`config.mk`:
```
export PLATFORM = ihp-sg13g2
export DESIGN_NAME = cla_share_arbiter_flat
export DESIGN_NICKNAME = d
export VERILOG_FILES = /design/src/rtl/cla_share_arbiter_pkg.sv /design/src/rtl/cla_share_arbiter_if.sv /design/src/rtl/CLA_32bit.sv /design/src/rtl/cla_share_arbiter_rr_arbiter.sv /design/src/rtl/cla_share_arbiter.sv /design/src/flat_wrapper.sv
export SDC_FILE = /design/constraint.sdc
export NUM_CORES = 1
export LEC_CHECK = 0
export BUFFER_PORTS_ARGS = -buffer_cell sg13g2_buf_2
export CAP_MARGIN = 20
export CORE_MARGIN = 25
export CORE_UTILIZATION = 47
export CTS_BUF_LIST = sg13g2_buf_2 sg13g2_buf_4 sg13g2_buf_8
export DETAILED_ROUTE_END_ITERATION = 8
export PLACE_DENSITY_LB_ADDON = 0.08
export SYNTH_ARGS = -nofsm -noshare
export SYNTH_HDL_FRONTEND = slang
export SYNTH_SLANG_ARGS = --single-unit
```
`constraint.sdc`:
```
create_clock -name clk -period 3.1 [get_ports clk]
set_input_delay 0.465 -clock clk [delete_from_list [all_inputs] [get_ports clk]]
set_output_delay 0.465 -clock clk [all_outputs]
set_load 0.02 [all_outputs]
```
`src/rtl/cla_share_arbiter_pkg.sv`:
```
// Shared types and constants for the shared-adder arbiter.
package cla_share_arbiter_pkg;

  localparam int unsigned WORD_W = 32;

  typedef enum logic [0:0] {
    StIdle,
    StLocked
  } state_e;

  // Requester ID width; never narrower than one bit.
  function automatic int unsigned id_width(input int unsigned n);
    return (n <= 2) ? 1 : $clog2(n);
  endfunction

endpackage

```
`src/rtl/cla_share_arbiter_if.sv`:
```
// Requester-side word handshake and response slot of the shared adder.
interface cla_share_arbiter_if #(
  parameter int unsigned NREQ = 4
);
  import cla_share_arbiter_pkg::*;

  localparam int unsigned IW = id_width(NREQ);

  logic [NREQ-1:0]        req_valid;
  logic [NREQ-1:0]        req_ready;
  logic [NREQ*WORD_W-1:0] req_a;
  logic [NREQ*WORD_W-1:0] req_b;
  logic [NREQ-1:0]        req_sub;
  logic [NREQ-1:0]        req_last;
  logic                   rsp_valid;
  logic                   rsp_ready;
  logic [WORD_W-1:0]      rsp_sum;
  logic                   rsp_cout;
  logic                   rsp_ovf;
  logic [IW-1:0]          rsp_id;
  logic                   rsp_last;

  modport master (
    output req_valid, req_a, req_b, req_sub, req_last, rsp_ready,
    input  req_ready, rsp_valid, rsp_sum, rsp_cout, rsp_ovf, rsp_id, rsp_last
  );

  modport slave (
    input  req_valid, req_a, req_b, req_sub, req_last, rsp_ready,
    output req_ready, rsp_valid, rsp_sum, rsp_cout, rsp_ovf, rsp_id, rsp_last
  );

endinterface

```
`src/rtl/CLA_32bit.sv`:
```
// 32-bit carry-lookahead adder: 4-bit groups with a group-level lookahead chain.
module CLA_32bit (
  input  logic [31:0] a_i,
  input  logic [31:0] b_i,
  input  logic        cin_i,
  output logic [31:0] sum_o,
  output logic        cout_o
);

  logic [31:0] p, g, c;
  logic [7:0]  gg, gp;
  logic [8:0]  cg;

  // Bit and group propagate/generate, then carries into every bit.
  always_comb begin
    p = a_i ^ b_i;
    g = a_i & b_i;
    c = '0;
    cg = '0;
    cg[0] = cin_i;
    for (int j = 0; j < 8; j++) begin
      gg[j] = g[4*j+3] | (p[4*j+3] & g[4*j+2]) | (p[4*j+3] & p[4*j+2] & g[4*j+1]) |
              (p[4*j+3] & p[4*j+2] & p[4*j+1] & g[4*j]);
      gp[j] = &p[4*j +: 4];
      cg[j+1] = gg[j] | (gp[j] & cg[j]);
    end
    for (int j = 0; j < 8; j++) begin
      c[4*j]   = cg[j];
      c[4*j+1] = g[4*j] | (p[4*j] & cg[j]);
      c[4*j+2] = g[4*j+1] | (p[4*j+1] & g[4*j]) | (p[4*j+1] & p[4*j] & cg[j]);
      c[4*j+3] = g[4*j+2] | (p[4*j+2] & g[4*j+1]) | (p[4*j+2] & p[4*j+1] & g[4*j]) |
                 (p[4*j+2] & p[4*j+1] & p[4*j] & cg[j]);
    end
    sum_o  = p ^ c;
    cout_o = cg[8];
  end

endmodule

```
`src/rtl/cla_share_arbiter_rr_arbiter.sv`:
```
// Round-robin arbiter: first set request at or after ptr_i wins (one-hot grant).
module cla_share_arbiter_rr_arbiter #(
  parameter int unsigned N    = 4,
  parameter int unsigned PtrW = 2
) (
  input  logic [N-1:0]    req_i,
  input  logic [PtrW-1:0] ptr_i,
  output logic [N-1:0]    gnt_o
);

  logic            found;
  logic [PtrW-1:0] idx;

  // Scan requests in rotated order starting at the pointer.
  always_comb begin
    gnt_o = '0;
    found = 1'b0;
    idx   = '0;
    for (int unsigned k = 0; k < N; k++) begin
      idx = PtrW'((32'(ptr_i) + k) % N);
      if (!found && req_i[idx]) begin
        gnt_o[idx] = 1'b1;
        found      = 1'b1;
      end
    end
  end

endmodule

```
`src/rtl/cla_share_arbiter.sv`:
```
// Shares one CLA among NREQ requesters; locks the owner across multi-word ops.
module cla_share_arbiter
  import cla_share_arbiter_pkg::*;
#(
  parameter int unsigned NREQ = 4
) (
  input logic               clk,
  input logic               rst_n,
  cla_share_arbiter_if.slave bus
);

  localparam int unsigned IW = id_width(NREQ);

  state_e            state_q, state_d;
  logic [IW-1:0]     owner_q, owner_d;
  logic [IW-1:0]     rr_ptr_q, rr_ptr_d;
  logic              carry_q, carry_d;
  logic              sub_q, sub_d;
  logic              rsp_valid_q, rsp_valid_d;
  logic [WORD_W-1:0] rsp_sum_q, rsp_sum_d;
  logic              rsp_cout_q, rsp_cout_d;
  logic              rsp_ovf_q, rsp_ovf_d;
  logic [IW-1:0]     rsp_id_q, rsp_id_d;
  logic              rsp_last_q, rsp_last_d;

  logic [WORD_W-1:0] a_arr [NREQ];
  logic [WORD_W-1:0] b_arr [NREQ];
  logic [NREQ-1:0]   arb_gnt, ready;
  logic [IW-1:0]     arb_idx, sel_idx;
  logic              first, sel_valid, slot_free, accept, sub_eff, cin, last, ovf, cout;
  logic [WORD_W-1:0] op_a, op_b, sum;

  for (genvar gi = 0; gi < NREQ; gi++) begin : g_unpack
    assign a_arr[gi] = bus.req_a[gi*WORD_W +: WORD_W];
    assign b_arr[gi] = bus.req_b[gi*WORD_W +: WORD_W];
  end

  cla_share_arbiter_rr_arbiter #(
    .N   (NREQ),
    .PtrW(IW)
  ) u_rr_arbiter (
    .req_i(bus.req_valid),
    .ptr_i(rr_ptr_q),
    .gnt_o(arb_gnt)
  );

  CLA_32bit u_cla (
    .a_i   (op_a),
    .b_i   (op_b),
    .cin_i (cin),
    .sum_o (sum),
    .cout_o(cout)
  );

  // Grant selection and adder operand muxing; ready never looks at operands.
  always_comb begin
    arb_idx = '0;
    for (int unsigned i = 0; i < NREQ; i++) begin
      if (arb_gnt[i]) arb_idx = IW'(i);
    end
    first     = (state_q == StIdle);
    sel_idx   = first ? arb_idx : owner_q;
    sel_valid = first ? (|bus.req_valid) : bus.req_valid[sel_idx];
    slot_free = !rsp_valid_q || bus.rsp_ready;
    accept    = sel_valid && slot_free;
    ready     = '0;
    if (accept) ready[sel_idx] = 1'b1;
    sub_eff = first ? bus.req_sub[sel_idx] : sub_q;
    cin     = first ? sub_eff : carry_q;
    op_a    = a_arr[sel_idx];
    op_b    = b_arr[sel_idx] ^ {WORD_W{sub_eff}};
    last    = bus.req_last[sel_idx];
    ovf     = (op_a[WORD_W-1] == op_b[WORD_W-1]) && (sum[WORD_W-1] != op_a[WORD_W-1]);
  end

  // Next-state: lock/unlock, carry chaining and response slot refill/drain.
  always_comb begin
    state_d     = state_q;
    owner_d     = owner_q;
    rr_ptr_d    = rr_ptr_q;
    carry_d     = carry_q;
    sub_d       = sub_q;
    rsp_valid_d = rsp_valid_q;
    rsp_sum_d   = rsp_sum_q;
    rsp_cout_d  = rsp_cout_q;
    rsp_ovf_d   = rsp_ovf_q;
    rsp_id_d    = rsp_id_q;
    rsp_last_d  = rsp_last_q;
    if (accept) begin
      rsp_valid_d = 1'b1;
      rsp_sum_d   = sum;
      rsp_cout_d  = cout;
      rsp_ovf_d   = last && ovf;
      rsp_id_d    = sel_idx;
      rsp_last_d  = last;
      if (last) begin
        state_d  = StIdle;
        rr_ptr_d = (sel_idx == IW'(NREQ - 1)) ? '0 : sel_idx + 1'b1;
      end else begin
        state_d = StLocked;
        owner_d = sel_idx;
        carry_d = cout;
        sub_d   = sub_eff;
      end
    end else if (bus.rsp_ready) begin
      rsp_valid_d = 1'b0;
    end
  end

  // State and response registers.
  always_ff @(posedge clk or negedge rst_n) begin
    if (!rst_n) begin
      state_q     <= StIdle;
      owner_q     <= '0;
      rr_ptr_q    <= '0;
      carry_q     <= 1'b0;
      sub_q       <= 1'b0;
      rsp_valid_q <= 1'b0;
      rsp_sum_q   <= '0;
      rsp_cout_q  <= 1'b0;
      rsp_ovf_q   <= 1'b0;
      rsp_id_q    <= '0;
      rsp_last_q  <= 1'b0;
    end else begin
      state_q     <= state_d;
      owner_q     <= owner_d;
      rr_ptr_q    <= rr_ptr_d;
      carry_q     <= carry_d;
      sub_q       <= sub_d;
      rsp_valid_q <= rsp_valid_d;
      rsp_sum_q   <= rsp_sum_d;
      rsp_cout_q  <= rsp_cout_d;
      rsp_ovf_q   <= rsp_ovf_d;
      rsp_id_q    <= rsp_id_d;
      rsp_last_q  <= rsp_last_d;
    end
  end

  assign bus.req_ready = ready;
  assign bus.rsp_valid = rsp_valid_q;
  assign bus.rsp_sum   = rsp_sum_q;
  assign bus.rsp_cout  = rsp_cout_q;
  assign bus.rsp_ovf   = rsp_ovf_q;
  assign bus.rsp_id    = rsp_id_q;
  assign bus.rsp_last  = rsp_last_q;

endmodule
```
`src/flat_wrapper.sv`:
```
// flat-port wrapper written by rule: the top's interface ports become plain ports
module cla_share_arbiter_flat import cla_share_arbiter_pkg::*;
#(
  parameter int unsigned NREQ = 4
)
  (clk, rst_n, bus_req_valid, bus_req_a, bus_req_b, bus_req_sub, bus_req_last, bus_rsp_ready, bus_req_ready, bus_rsp_valid, bus_rsp_sum, bus_rsp_cout, bus_rsp_ovf, bus_rsp_id, bus_rsp_last);
  cla_share_arbiter_if #(.NREQ(NREQ)) bus_i ();
  input logic clk;
  input logic rst_n;
  input wire logic [$bits(bus_i.req_valid)-1:0] bus_req_valid;
  input wire logic [$bits(bus_i.req_a)-1:0] bus_req_a;
  input wire logic [$bits(bus_i.req_b)-1:0] bus_req_b;
  input wire logic [$bits(bus_i.req_sub)-1:0] bus_req_sub;
  input wire logic [$bits(bus_i.req_last)-1:0] bus_req_last;
  input wire logic [$bits(bus_i.rsp_ready)-1:0] bus_rsp_ready;
  output wire logic [$bits(bus_i.req_ready)-1:0] bus_req_ready;
  output wire logic [$bits(bus_i.rsp_valid)-1:0] bus_rsp_valid;
  output wire logic [$bits(bus_i.rsp_sum)-1:0] bus_rsp_sum;
  output wire logic [$bits(bus_i.rsp_cout)-1:0] bus_rsp_cout;
  output wire logic [$bits(bus_i.rsp_ovf)-1:0] bus_rsp_ovf;
  output wire logic [$bits(bus_i.rsp_id)-1:0] bus_rsp_id;
  output wire logic [$bits(bus_i.rsp_last)-1:0] bus_rsp_last;
  assign bus_i.req_valid = bus_req_valid;
  assign bus_i.req_a = bus_req_a;
  assign bus_i.req_b = bus_req_b;
  assign bus_i.req_sub = bus_req_sub;
  assign bus_i.req_last = bus_req_last;
  assign bus_i.rsp_ready = bus_rsp_ready;
  assign bus_req_ready = bus_i.req_ready;
  assign bus_rsp_valid = bus_i.rsp_valid;
  assign bus_rsp_sum = bus_i.rsp_sum;
  assign bus_rsp_cout = bus_i.rsp_cout;
  assign bus_rsp_ovf = bus_i.rsp_ovf;
  assign bus_rsp_id = bus_i.rsp_id;
  assign bus_rsp_last = bus_i.rsp_last;
  cla_share_arbiter #(.NREQ(NREQ)) u_core (.clk(clk), .rst_n(rst_n), .bus(bus_i));
endmodule
```
==> results.json, run 1 <==
{
  "io_buffers": 312,
  "via_count": 7648,
  "required_ns": 3.16,
  "wl_per_cell_um": 26.48,
  "initial_core_util_pct": 47.79,
  "n_antenna_cell": 0,
  "synth_nets": 1045,
  "viasPerCell": 5.463,
  "reg2reg_from": "u_core.rr_ptr_q[1]",
  "drv_cap": 0,
  "route.detailed.drc": 0,
  "cts_sinks": 45,
  "layout_setup_ws_ns": -0.3492,
  "die-area_sq_um": 42860,
  "antenna_found_initial": 0,
  "drv_fanout": 0,
  "critPathMaxStageDelay_ns": 0.21,
  "cp.arrival_ns": 3.51,
  "dp_hpwl_um": 31400,
  "fin_crit_ns": 3.449,
  "finalHoldViolCount": 0,
  "slew_headroom_pct": 85.59,
  "ys_ff_latch": 45,
  "status": "complete, but fails checks",
  "worst_slew_pin_slew_ns": 0.3613,
  "core_area_sq_um": 24250,
  "die_h_um": 207.0,
  "max_freq_mhz": 289.9,
  "root_buffer": "buf_8",
  "area_delta_synth_final_pct": 49.73,
  "wl_metal2_um": 18680,
  "drive_gt1_share_pct": 30.64,
  "setup_violations": 18,
  "yosysWarnings": 1,
  "crit_path_frequent_cell": "buf_1",
  "cp_max_fo": 6,
  "clock_path_buffers": 2,
  "nFillCells": 1252,
  "place_congestion": 0.6268,
  "row_count": 41,
  "fin_area_sq_um": 17350,
  "tritoncts": "built",
  "syn_inst": 774,
  "rr_worst_depth": 34,
  "grtUsageTotal_pct": 11.18,
  "crit_slowest_cell": "a221oi_1",
  "drtIter0Drc": 362,
  "antenna_left": 0,
  "die_width_um": 207.0,
  "synth-seq-area-share_pct": 19.02,
  "clock_latency_ns": 0.18,
  "routed_wl_um": 37070,
  "ioPinCount": 313,
  "r2r_end": "u_core.bus.rsp_sum[6]",
  "critPathCapture": "u_core.bus.rsp_sum[6]",
  "yosysTopAreaCell": "mux4_1",
  "min_path_type": "reg -> reg",
  "wl_metal3_um": 17210,
  "critPathLaunchType": "input pin",
  "syn-cell-area_sq_um": 11590,
  "nWellTaps": 0,
  "clock_skew_ns": 0.004751,
  "postCtsHoldBufs": 0,
  "synth_top_area_share_pct": 23.67,
  "r2r_setup_slack_ns": -0.24,
  "end_kind": "flop",
  "grt_overflow_total": 0,
  "rsz0062_at_grt": "yes",
  "cp-startpoint": "bus_req_valid[3]",
  "firstDrtPassIters": 5,
  "synth_area_per_cell_sq_um": 14.97,
  "yosysUniqueCellTypes": 35,
  "synthTopCellsByArea": "mux4_1 24%, dfrbpq_1 19%, xnor2_1 9.0%",
  "grt_pass1_vias": 7913,
  "grt_max_degree": 9,
  "wl_metal4_um": 1176,
  "top_layer": "Metal4",
  "num-nets-final": 1670,
  "drv_slew": 0,
  "placed_area_sq_um": 15990,
  "h-tree-depth": 3,
  "critical_path_class": "in -> reg",
  "finalSetupTns_ns": -3.709,
  "grt_pass1_wl_um": 54530,
  "finalCritPeriodShare_pct": 111.3,
  "cts_buffers": 9,
  "clkTransAtPathRegs_ns": 0.03,
  "violations": "setup timing"
}
sequential cells by signal (all words and copies together), names as in the netlist:
signal / count
u_core.sub_q: 1
u_core.rr_ptr_q: 2
u_core.bus.rsp_ovf: 1
u_core.bus.rsp_sum: 32
u_core.bus.rsp_id: 2
u_core.bus.rsp_valid: 1
u_core.owner_q: 2
u_core.bus.rsp_cout: 1
u_core.state_q: 1
u_core.bus.rsp_last: 1
u_core.carry_q: 1
layout by cell type, fill, tap and decap left out, drive strengths merged, types with 13 or more instances in the layout:
cell,count
a221oi,13
mux4,72
o21ai,81
mux2,16
nand3,26
xnor2,72
nor2,44
dfrbpq,45
inv,64
and2,26
a22oi,13
nor3,20
buf,684
a21oi,34
nand2b,20
nand2,96
stage by stage:
step	cells	util, %	hold slack [ns]	setup WS, ns
floorplan	774	-	0.2614	-0.05584
global placement	1302	65.93	0.2710	-0.3706
detailed placement	1302	65.93	0.2748	-0.4923
CTS	1398	70.55	0.2829	-0.2326
global route	1400	71.55	0.2952	-0.5185
finish	1400	71.55	0.2802	-0.3492
critical path, delay by kind of cell:
kind                   cells  cell delay (ns)
XOR/XNOR                   3             0.41
AND/OR/NAND/NOR            3             0.31
AO/OA/AOI/OAI              3             0.40
buffers and inverters     26             1.95
how the worst min path moves through the flow:
stage | start | end | cells past startpoint
after floorplan | u_core.owner_q[0] | u_core.owner_q[0] | 2
after CTS | u_core.bus.rsp_sum[19] | u_core.bus.rsp_sum[19] | 2
after global routing | u_core.bus.rsp_sum[19] | u_core.bus.rsp_sum[19] | 2
final | u_core.bus.rsp_sum[30] | u_core.bus.rsp_sum[30] | 2
after detailed placement | u_core.bus.rsp_sum[30] | u_core.bus.rsp_sum[30] | 2
after global placement | u_core.bus.rsp_sum[12] | u_core.bus.rsp_sum[12] | 2
Yosys cell counts, drive strengths merged:
master,count
nand2,96
o21ai,81
mux4,72
xnor2,72
buf,61
inv,61
dfrbpq,45
nor2,44
a21oi,34
and2,26
nand3,26
nand2b,20
nor3,20
mux2,16
a221oi,13
a22oi,13
a21o,12
nand3b,11
nand4,10
nor2b,10
or2,10
xor2,9
nor4,4
and3,2
and4,2
or3,2
or4,2
kinds of logic after synthesis:
| group | synth area share, % |
|---|---|
| buffers and inverters | 10.15 |
| and+or+nand+nor | 21.25 |
| AOI/OAI and AO/OA | 13.26 |
| xor gates and xnor gates | 10.15 |
| muxes | 26.18 |
| DFF | 19.02 |
routing by layer:
layer / up-vias / GRT usage (%)
Metal1: 4115 / -
Metal3: 164 / 18.87
Metal2: 3369 / 26.26
Metal5: - / 0
Metal4: 0 / 0.3736
final cells by class:
type / count / area [sq um] / share of cell area [%]
clock buffers: 9 / 212.3 / 1.223
clock inverters: 3 / 16.33 / 0.09411
inverters: 61 / 332.0 / 1.914
multi-input cells: 607 / 8390 / 48.35
flip-flops and latches: 45 / 2205 / 12.71
repair buffers: 675 / 6196 / 35.71
timing repair:
action / 4_1_cts / 5_1_grt
endpoints found under the setup margin: 18 / 30
pin swaps: 63 / 87
setup buffers: 87 / 38
resized for setup: 33 / 41
Power of run 1 is not shown: default switching activity piles up to over one toggle a cycle in this logic, so the estimate is an artifact.
==> inputs of run 2 (changes only) <==
GPL_TIMING_DRIVEN = 0   (was default)
==> run 2 against run 1 <==
Effect of this change:
- the flow still finishes with violations (setup timing)
- sequential share of layout area shrank 0.47 points
- die area stayed put
- non-clock buffer count down 75
- clock skew decreased by 0.0019 ns
- critical path depth decreased by 9
- final cell count is 5.4% lower
- utilization rose by 2.7 points
- maximum frequency fell by 2.0%
- count of clock-buffer cells in the layout unchanged
- global-route usage rose by 1.1 points
- largest cell class unchanged
- sequential cell count unchanged
==> results.json, run 2 (synthesized netlist as in run 1, its figures left out) <==
{
  "row_count": 41,
  "die-area_sq_um": 42860,
  "antenna_found_initial": 0,
  "slew_headroom_pct": 86.68,
  "clock_skew_ns": 0.002836,
  "largest_register_ffs": 32,
  "n_antenna_cell": 0,
  "hold-worst-slack_ns": 0.2805,
  "root_buffer": "buf_8",
  "io_buffers": 312,
  "viasPerCell": 5.860,
  "critical_path_class": "in -> reg",
  "grt_max_degree": 9,
  "hp-start": "u_core.owner_q[1]",
  "grt_overflow_total": 0,
  "die_width_um": 207.0,
  "pre_cts_ws_ns": -2.697,
  "rsz0062_at_grt": "yes",
  "grt_pass1_wl_um": 58770,
  "layout_setup_ws_ns": -0.4185,
  "clock_path_buffers": 2,
  "drtIter0Drc": 478,
  "cp.buffers_inverters": 9,
  "place_congestion": 0.6141,
  "wl_metal4_um": 1795,
  "cp_max_fo": 8,
  "critPathLaunchType": "input pin",
  "cts_sinks": 45,
  "tritoncts": "built",
  "drv_slew": 0,
  "clkTransAtPathRegs_ns": 0.03,
  "num-nets-final": 1595,
  "max_freq_mhz": 284.2,
  "route.detailed.drc": 0,
  "dp_cells": 1133,
  "violations": "setup timing",
  "nWellTaps": 0,
  "cp.arrival_ns": 3.57,
  "setup_violations": 25,
  "wl_metal2_um": 19990,
  "antenna_left": 0,
  "reg2reg_from": "u_core.rr_ptr_q[1]",
  "drive_gt1_share_pct": 35.62,
  "drv_cap": 0,
  "final_cell_mix": "341 x buf_2, 186 x buf_1, 92 x nand2_1",
  "wl_per_cell_um": 30.67,
  "via_count": 7765,
  "crit_path_frequent_cell": "a221oi_1",
  "nFillCells": 1116,
  "fin_cells": 1325,
  "crit_slowest_cell": "a221oi_1",
  "cp_top_family": "compound AO/OA/AOI/OAI gates",
  "min_path_type": "reg -> reg",
  "end_kind": "flop",
  "firstDrtPassIters": 4,
  "cp-startpoint": "bus_req_valid[3]",
  "initial_core_util_pct": 47.79,
  "routed_wl_um": 40640,
  "critPathMaxStageDelay_ns": 0.20,
  "finalCritPeriodShare_pct": 113.5,
  "drv_fanout": 0,
  "cts_buffers": 9,
  "wl_metal3_um": 18850,
  "grtUsageTotal_pct": 12.26,
  "clock_latency_ns": 0.17,
  "area_delta_synth_final_pct": 55.46,
  "worst_slew_pin_slew_ns": 0.3339,
  "required_ns": 3.15,
  "die_h_um": 207.0,
  "grt_pass1_vias": 7949,
  "final_common_cell": "buf_2",
  "ioPinCount": 313,
  "h-tree-depth": 3,
  "core_area_sq_um": 24250,
  "status": "complete, but fails checks",
  "dp_hpwl_um": 32540,
  "finalHoldViolCount": 0,
  "fin_crit_ns": 3.519
}
-- run 2: cell types whose count changed in the layout (fill, tap and decap cells not counted), moves of 2 or more --
cell     previous run  this run
buf_4               7        13
buf_2             348       341
a21oi_1            23        19
a21oi_2            11        15
nand2_2             2         4
buf_8              28        34
nor3_1             10         8
nor3_2             10        12
buf_16              8        35
nand2_1            94        92
buf_1             293       186
-- run 2: timing repair --
action,in CTS,in global routing
hold buffers,0,0
gates resized for setup,160,45
pin swaps,66,73
setup buffers,168,72
setup endpoints to repair,49,36
-- run 2: worst paths after layout --
check	to	slack, ns	cells past startpoint
min in group asynchronous	u_core.bus.rsp_sum[24]	0.76	2
hold reg to reg	u_core.owner_q[1]	0.28	2
setup reg to reg	u_core.carry_q	-0.32	26
hold / removal	u_core.owner_q[1]	0.28	2
setup / recovery	u_core.carry_q	-0.42	26
max in group asynchronous	u_core.bus.rsp_sum[22]	2.04	3
-- run 2: worst min-delay path: stages, from the launching register on --
cell and delay, ns:
dfrbpq_1 0.17, nand2_1 0.03, o21ai_1 0.04
-- run 2: final cells by class --
type | instances | area (sq um) | area share [%]
clock inverters | 3 | 16.33 | 0.09064
multi-input cells | 607 | 8441 | 46.85
flip-flops and latches | 45 | 2205 | 12.24
clock buffers | 9 | 212.3 | 1.178
inverters | 61 | 332.0 | 1.843
plain buffers | 51 | 1129 | 6.264
repair buffers | 549 | 5681 | 31.53
-- run 2: stage by stage --
step / TNS [ns] / cell area (sq um) / util [%]
2_1_floorplan: -0.2549 / 11670 / -
6_report: -5.312 / 18020 / 74.29
4_1_cts: -5.533 / 17640 / 72.72
3_3_place_gp: -19.53 / 14500 / 59.78
5_1_grt: -10.97 / 18020 / 74.29
3_5_place_dp: -109.87 / 14840 / 61.19
-- run 2: per-layer routing --
metal	global-route usage, %	vias to the layer above	part of all wire (%)
Metal1	-	3962	-
Metal2	29.03	3577	49
Metal3	20.20	226	46
Metal4	0.8302	0	4.4
Metal5	0	-	0
Power of run 2 is left out for the same reason.
==> inputs of run 3 (changes only) <==
CORE_UTILIZATION = 52   (was 47)
clock period = 3.3 ns   (was 3.1 ns; I/O delays follow)
==> run 3 against run 2 <==
Effect of this change:
- the flow still finishes with violations (setup timing)
- count of clock-buffer cells in the layout stayed put
- via count up 6.4%
- die area fell by 7.3%
- routed wire length up 6.9%
- register-to-register slack barely moved
- setup slack worse by 0.044 ns
- design area barely moved
- critical endpoint is now u_core.bus.rsp_sum[16]
- largest cell class unchanged
==> results.json, run 3 (synthesized netlist as in run 1, its figures left out) <==
{
  "status": "complete, but fails checks",
  "violations": "setup timing",
  "pre_cts_ws_ns": -2.423,
  "nFillCells": 829,
  "ioPinCount": 313,
  "critical_path_class": "in -> reg",
  "layout_setup_ws_ns": -0.4629,
  "die-area_sq_um": 39710,
  "die_h_um": 199.3,
  "dp_cells": 1133,
  "route.detailed.drc": 0,
  "end_kind": "flop",
  "clock_skew_ns": 0.001541,
  "antenna_left": 0,
  "core_area_sq_um": 21940,
  "slew_headroom_pct": 86.13,
  "place_congestion": 0.6306,
  "h-tree-depth": 3,
  "wl_metal3_um": 19190,
  "r2r_end": "u_core.bus.rsp_sum[16]",
  "via_count": 8262,
  "antenna_found_initial": 0,
  "setup_violations": 24,
  "grt_max_degree": 9,
  "routed_wl_um": 43430,
  "cp.arrival_ns": 3.82,
  "drv_fanout": 0,
  "max_freq_mhz": 265.8,
  "finalCritPeriodShare_pct": 114.0,
  "wl_metal4_um": 3520,
  "tritoncts": "built",
  "multi_input_area_sq_um": 8381,
  "clkTransAtPathRegs_ns": 0.03,
  "initial_core_util_pct": 52.83,
  "cts_sinks": 45,
  "holdPathStages": 2,
  "fin_area_sq_um": 18020,
  "drive_gt1_share_pct": 34.34,
  "hp-start": "u_core.bus.rsp_sum[13]",
  "placed_area_sq_um": 14760,
  "wl_metal2_um": 20720,
  "whs_endpoint": "u_core.bus.rsp_sum[13]",
  "fin_crit_ns": 3.763,
  "clock_path_buffers": 2,
  "worst_slew_pin_slew_ns": 0.3477,
  "largest_register_ffs": 32,
  "final_cell_mix": "340 x buf_2, 193 x buf_1, 93 x nand2_1",
  "final_common_cell": "buf_2",
  "critPathLaunchType": "input pin",
  "grtUsageTotal_pct": 13.34,
  "rr_worst_depth": 25,
  "postCtsHoldBufs": 0,
  "firstDrtPassIters": 4,
  "drv_slew": 0,
  "rsz0062_at_grt": "yes",
  "required_ns": 3.36,
  "io_buffers": 312,
  "grt_overflow_total": 0,
  "n_antenna_cell": 0,
  "cp_max_fo": 8,
  "crit_path_frequent_cell": "a221oi_1",
  "wl_per_cell_um": 32.70,
  "reg2reg_from": "u_core.rr_ptr_q[1]",
  "root_buffer": "buf_8",
  "drv_cap": 0,
  "r2r_setup_slack_ns": -0.31,
  "drtIter0Drc": 660,
  "area_delta_synth_final_pct": 55.49,
  "clock_latency_ns": 0.17,
  "die_width_um": 199.3,
  "seqCellArea_sq_um": 2205,
  "cp_top_family": "compound AO/OA/AOI/OAI gates",
  "grt_pass1_wl_um": 59290,
  "min_path_type": "reg -> reg",
  "dp_hpwl_um": 31540,
  "grt_pass1_vias": 7947,
  "viasPerCell": 6.221,
  "finalHoldViolCount": 0,
  "nWellTaps": 0,
  "critPathMaxStageDelay_ns": 0.27,
  "cts_buffers": 9,
  "num-nets-final": 1598,
  "crit_slowest_cell": "a221oi_1",
  "row_count": 39,
  "fin_cells": 1328,
  "cp.buffers_inverters": 8
}
[run 3: changes by cell type in the layout (fill, tap and decap cells not counted), sizes merged]
cell	delta
buf	+3
[run 3: area by class of cell]
cell class	count	share of cell area (%)
timing repair buffer	549	31.71
inverter	61	1.843
multi-input combinational	607	46.51
sequential	45	12.23
clock buffer	9	1.178
buffer	54	6.434
clock inverter	3	0.09063
[run 3: worst register-to-register path: stages, from the launching register on]
cell and delay, ns:
dfrbpq_1 0.18, buf_8 0.08, a21o_1 0.11, a221oi_1 0.20
a221oi_1 0.14, buf_4 0.12, buf_2 0.08, buf_8 0.08
mux4_1 0.25, buf_8 0.11, nand2_2 0.06, a21oi_2 0.09
nand4_1 0.23, a221oi_1 0.27, o21ai_1 0.12, buf_2 0.12
a21o_1 0.16, buf_1 0.09, a22oi_1 0.11, nand3b_1 0.15
buf_1 0.10, nor3_2 0.03, o21ai_1 0.17, mux2_1 0.22
or4_1 0.20, nand3_1 0.04
[run 3: metal layers]
metal   track usage [%]  vias to the layer above  part of all wire, %
Metal5                0                        -               0.0069
Metal4           0.9802                        2                  8.1
Metal3            21.04                      487                   44
Metal2            32.73                     3804                   48
Metal1                -                     3969                    -
[run 3: timing repair]
action / 4_1_cts / 5_1_grt
resized for setup: 160 / 42
endpoints found under the setup margin: 49 / 31
setup buffers: 168 / 60
pin swaps: 73 / 64
[run 3: metrics by stage]
step                TNS (ns)  util (%)  hold slack (ns)
floorplan                  0         -           0.2614
global placement      -15.02     65.74           0.2703
detailed placement    -96.86     67.30           0.2754
CTS                   -1.530     80.31           0.2838
global route          -8.742     82.14           0.2980
finish                -5.656     82.14           0.2811
[run 3: worst max path at each step]
stage	cells after the start	start	to	slack [ns]
finish	25	bus_req_valid[3]	u_core.bus.rsp_sum[16]	-0.46
global placement	17	bus_req_valid[2]	bus_req_ready[1]	-0.68
global route	25	bus_req_valid[3]	u_core.bus.rsp_sum[16]	-0.60
floorplan	15	bus_req_valid[2]	bus_req_ready[0]	0.02
detailed placement	25	bus_req_valid[0]	bus_req_ready[1]	-2.42
CTS	23	bus_req_valid[0]	u_core.carry_q	-0.16
Power of run 3 is left out for the same reason.
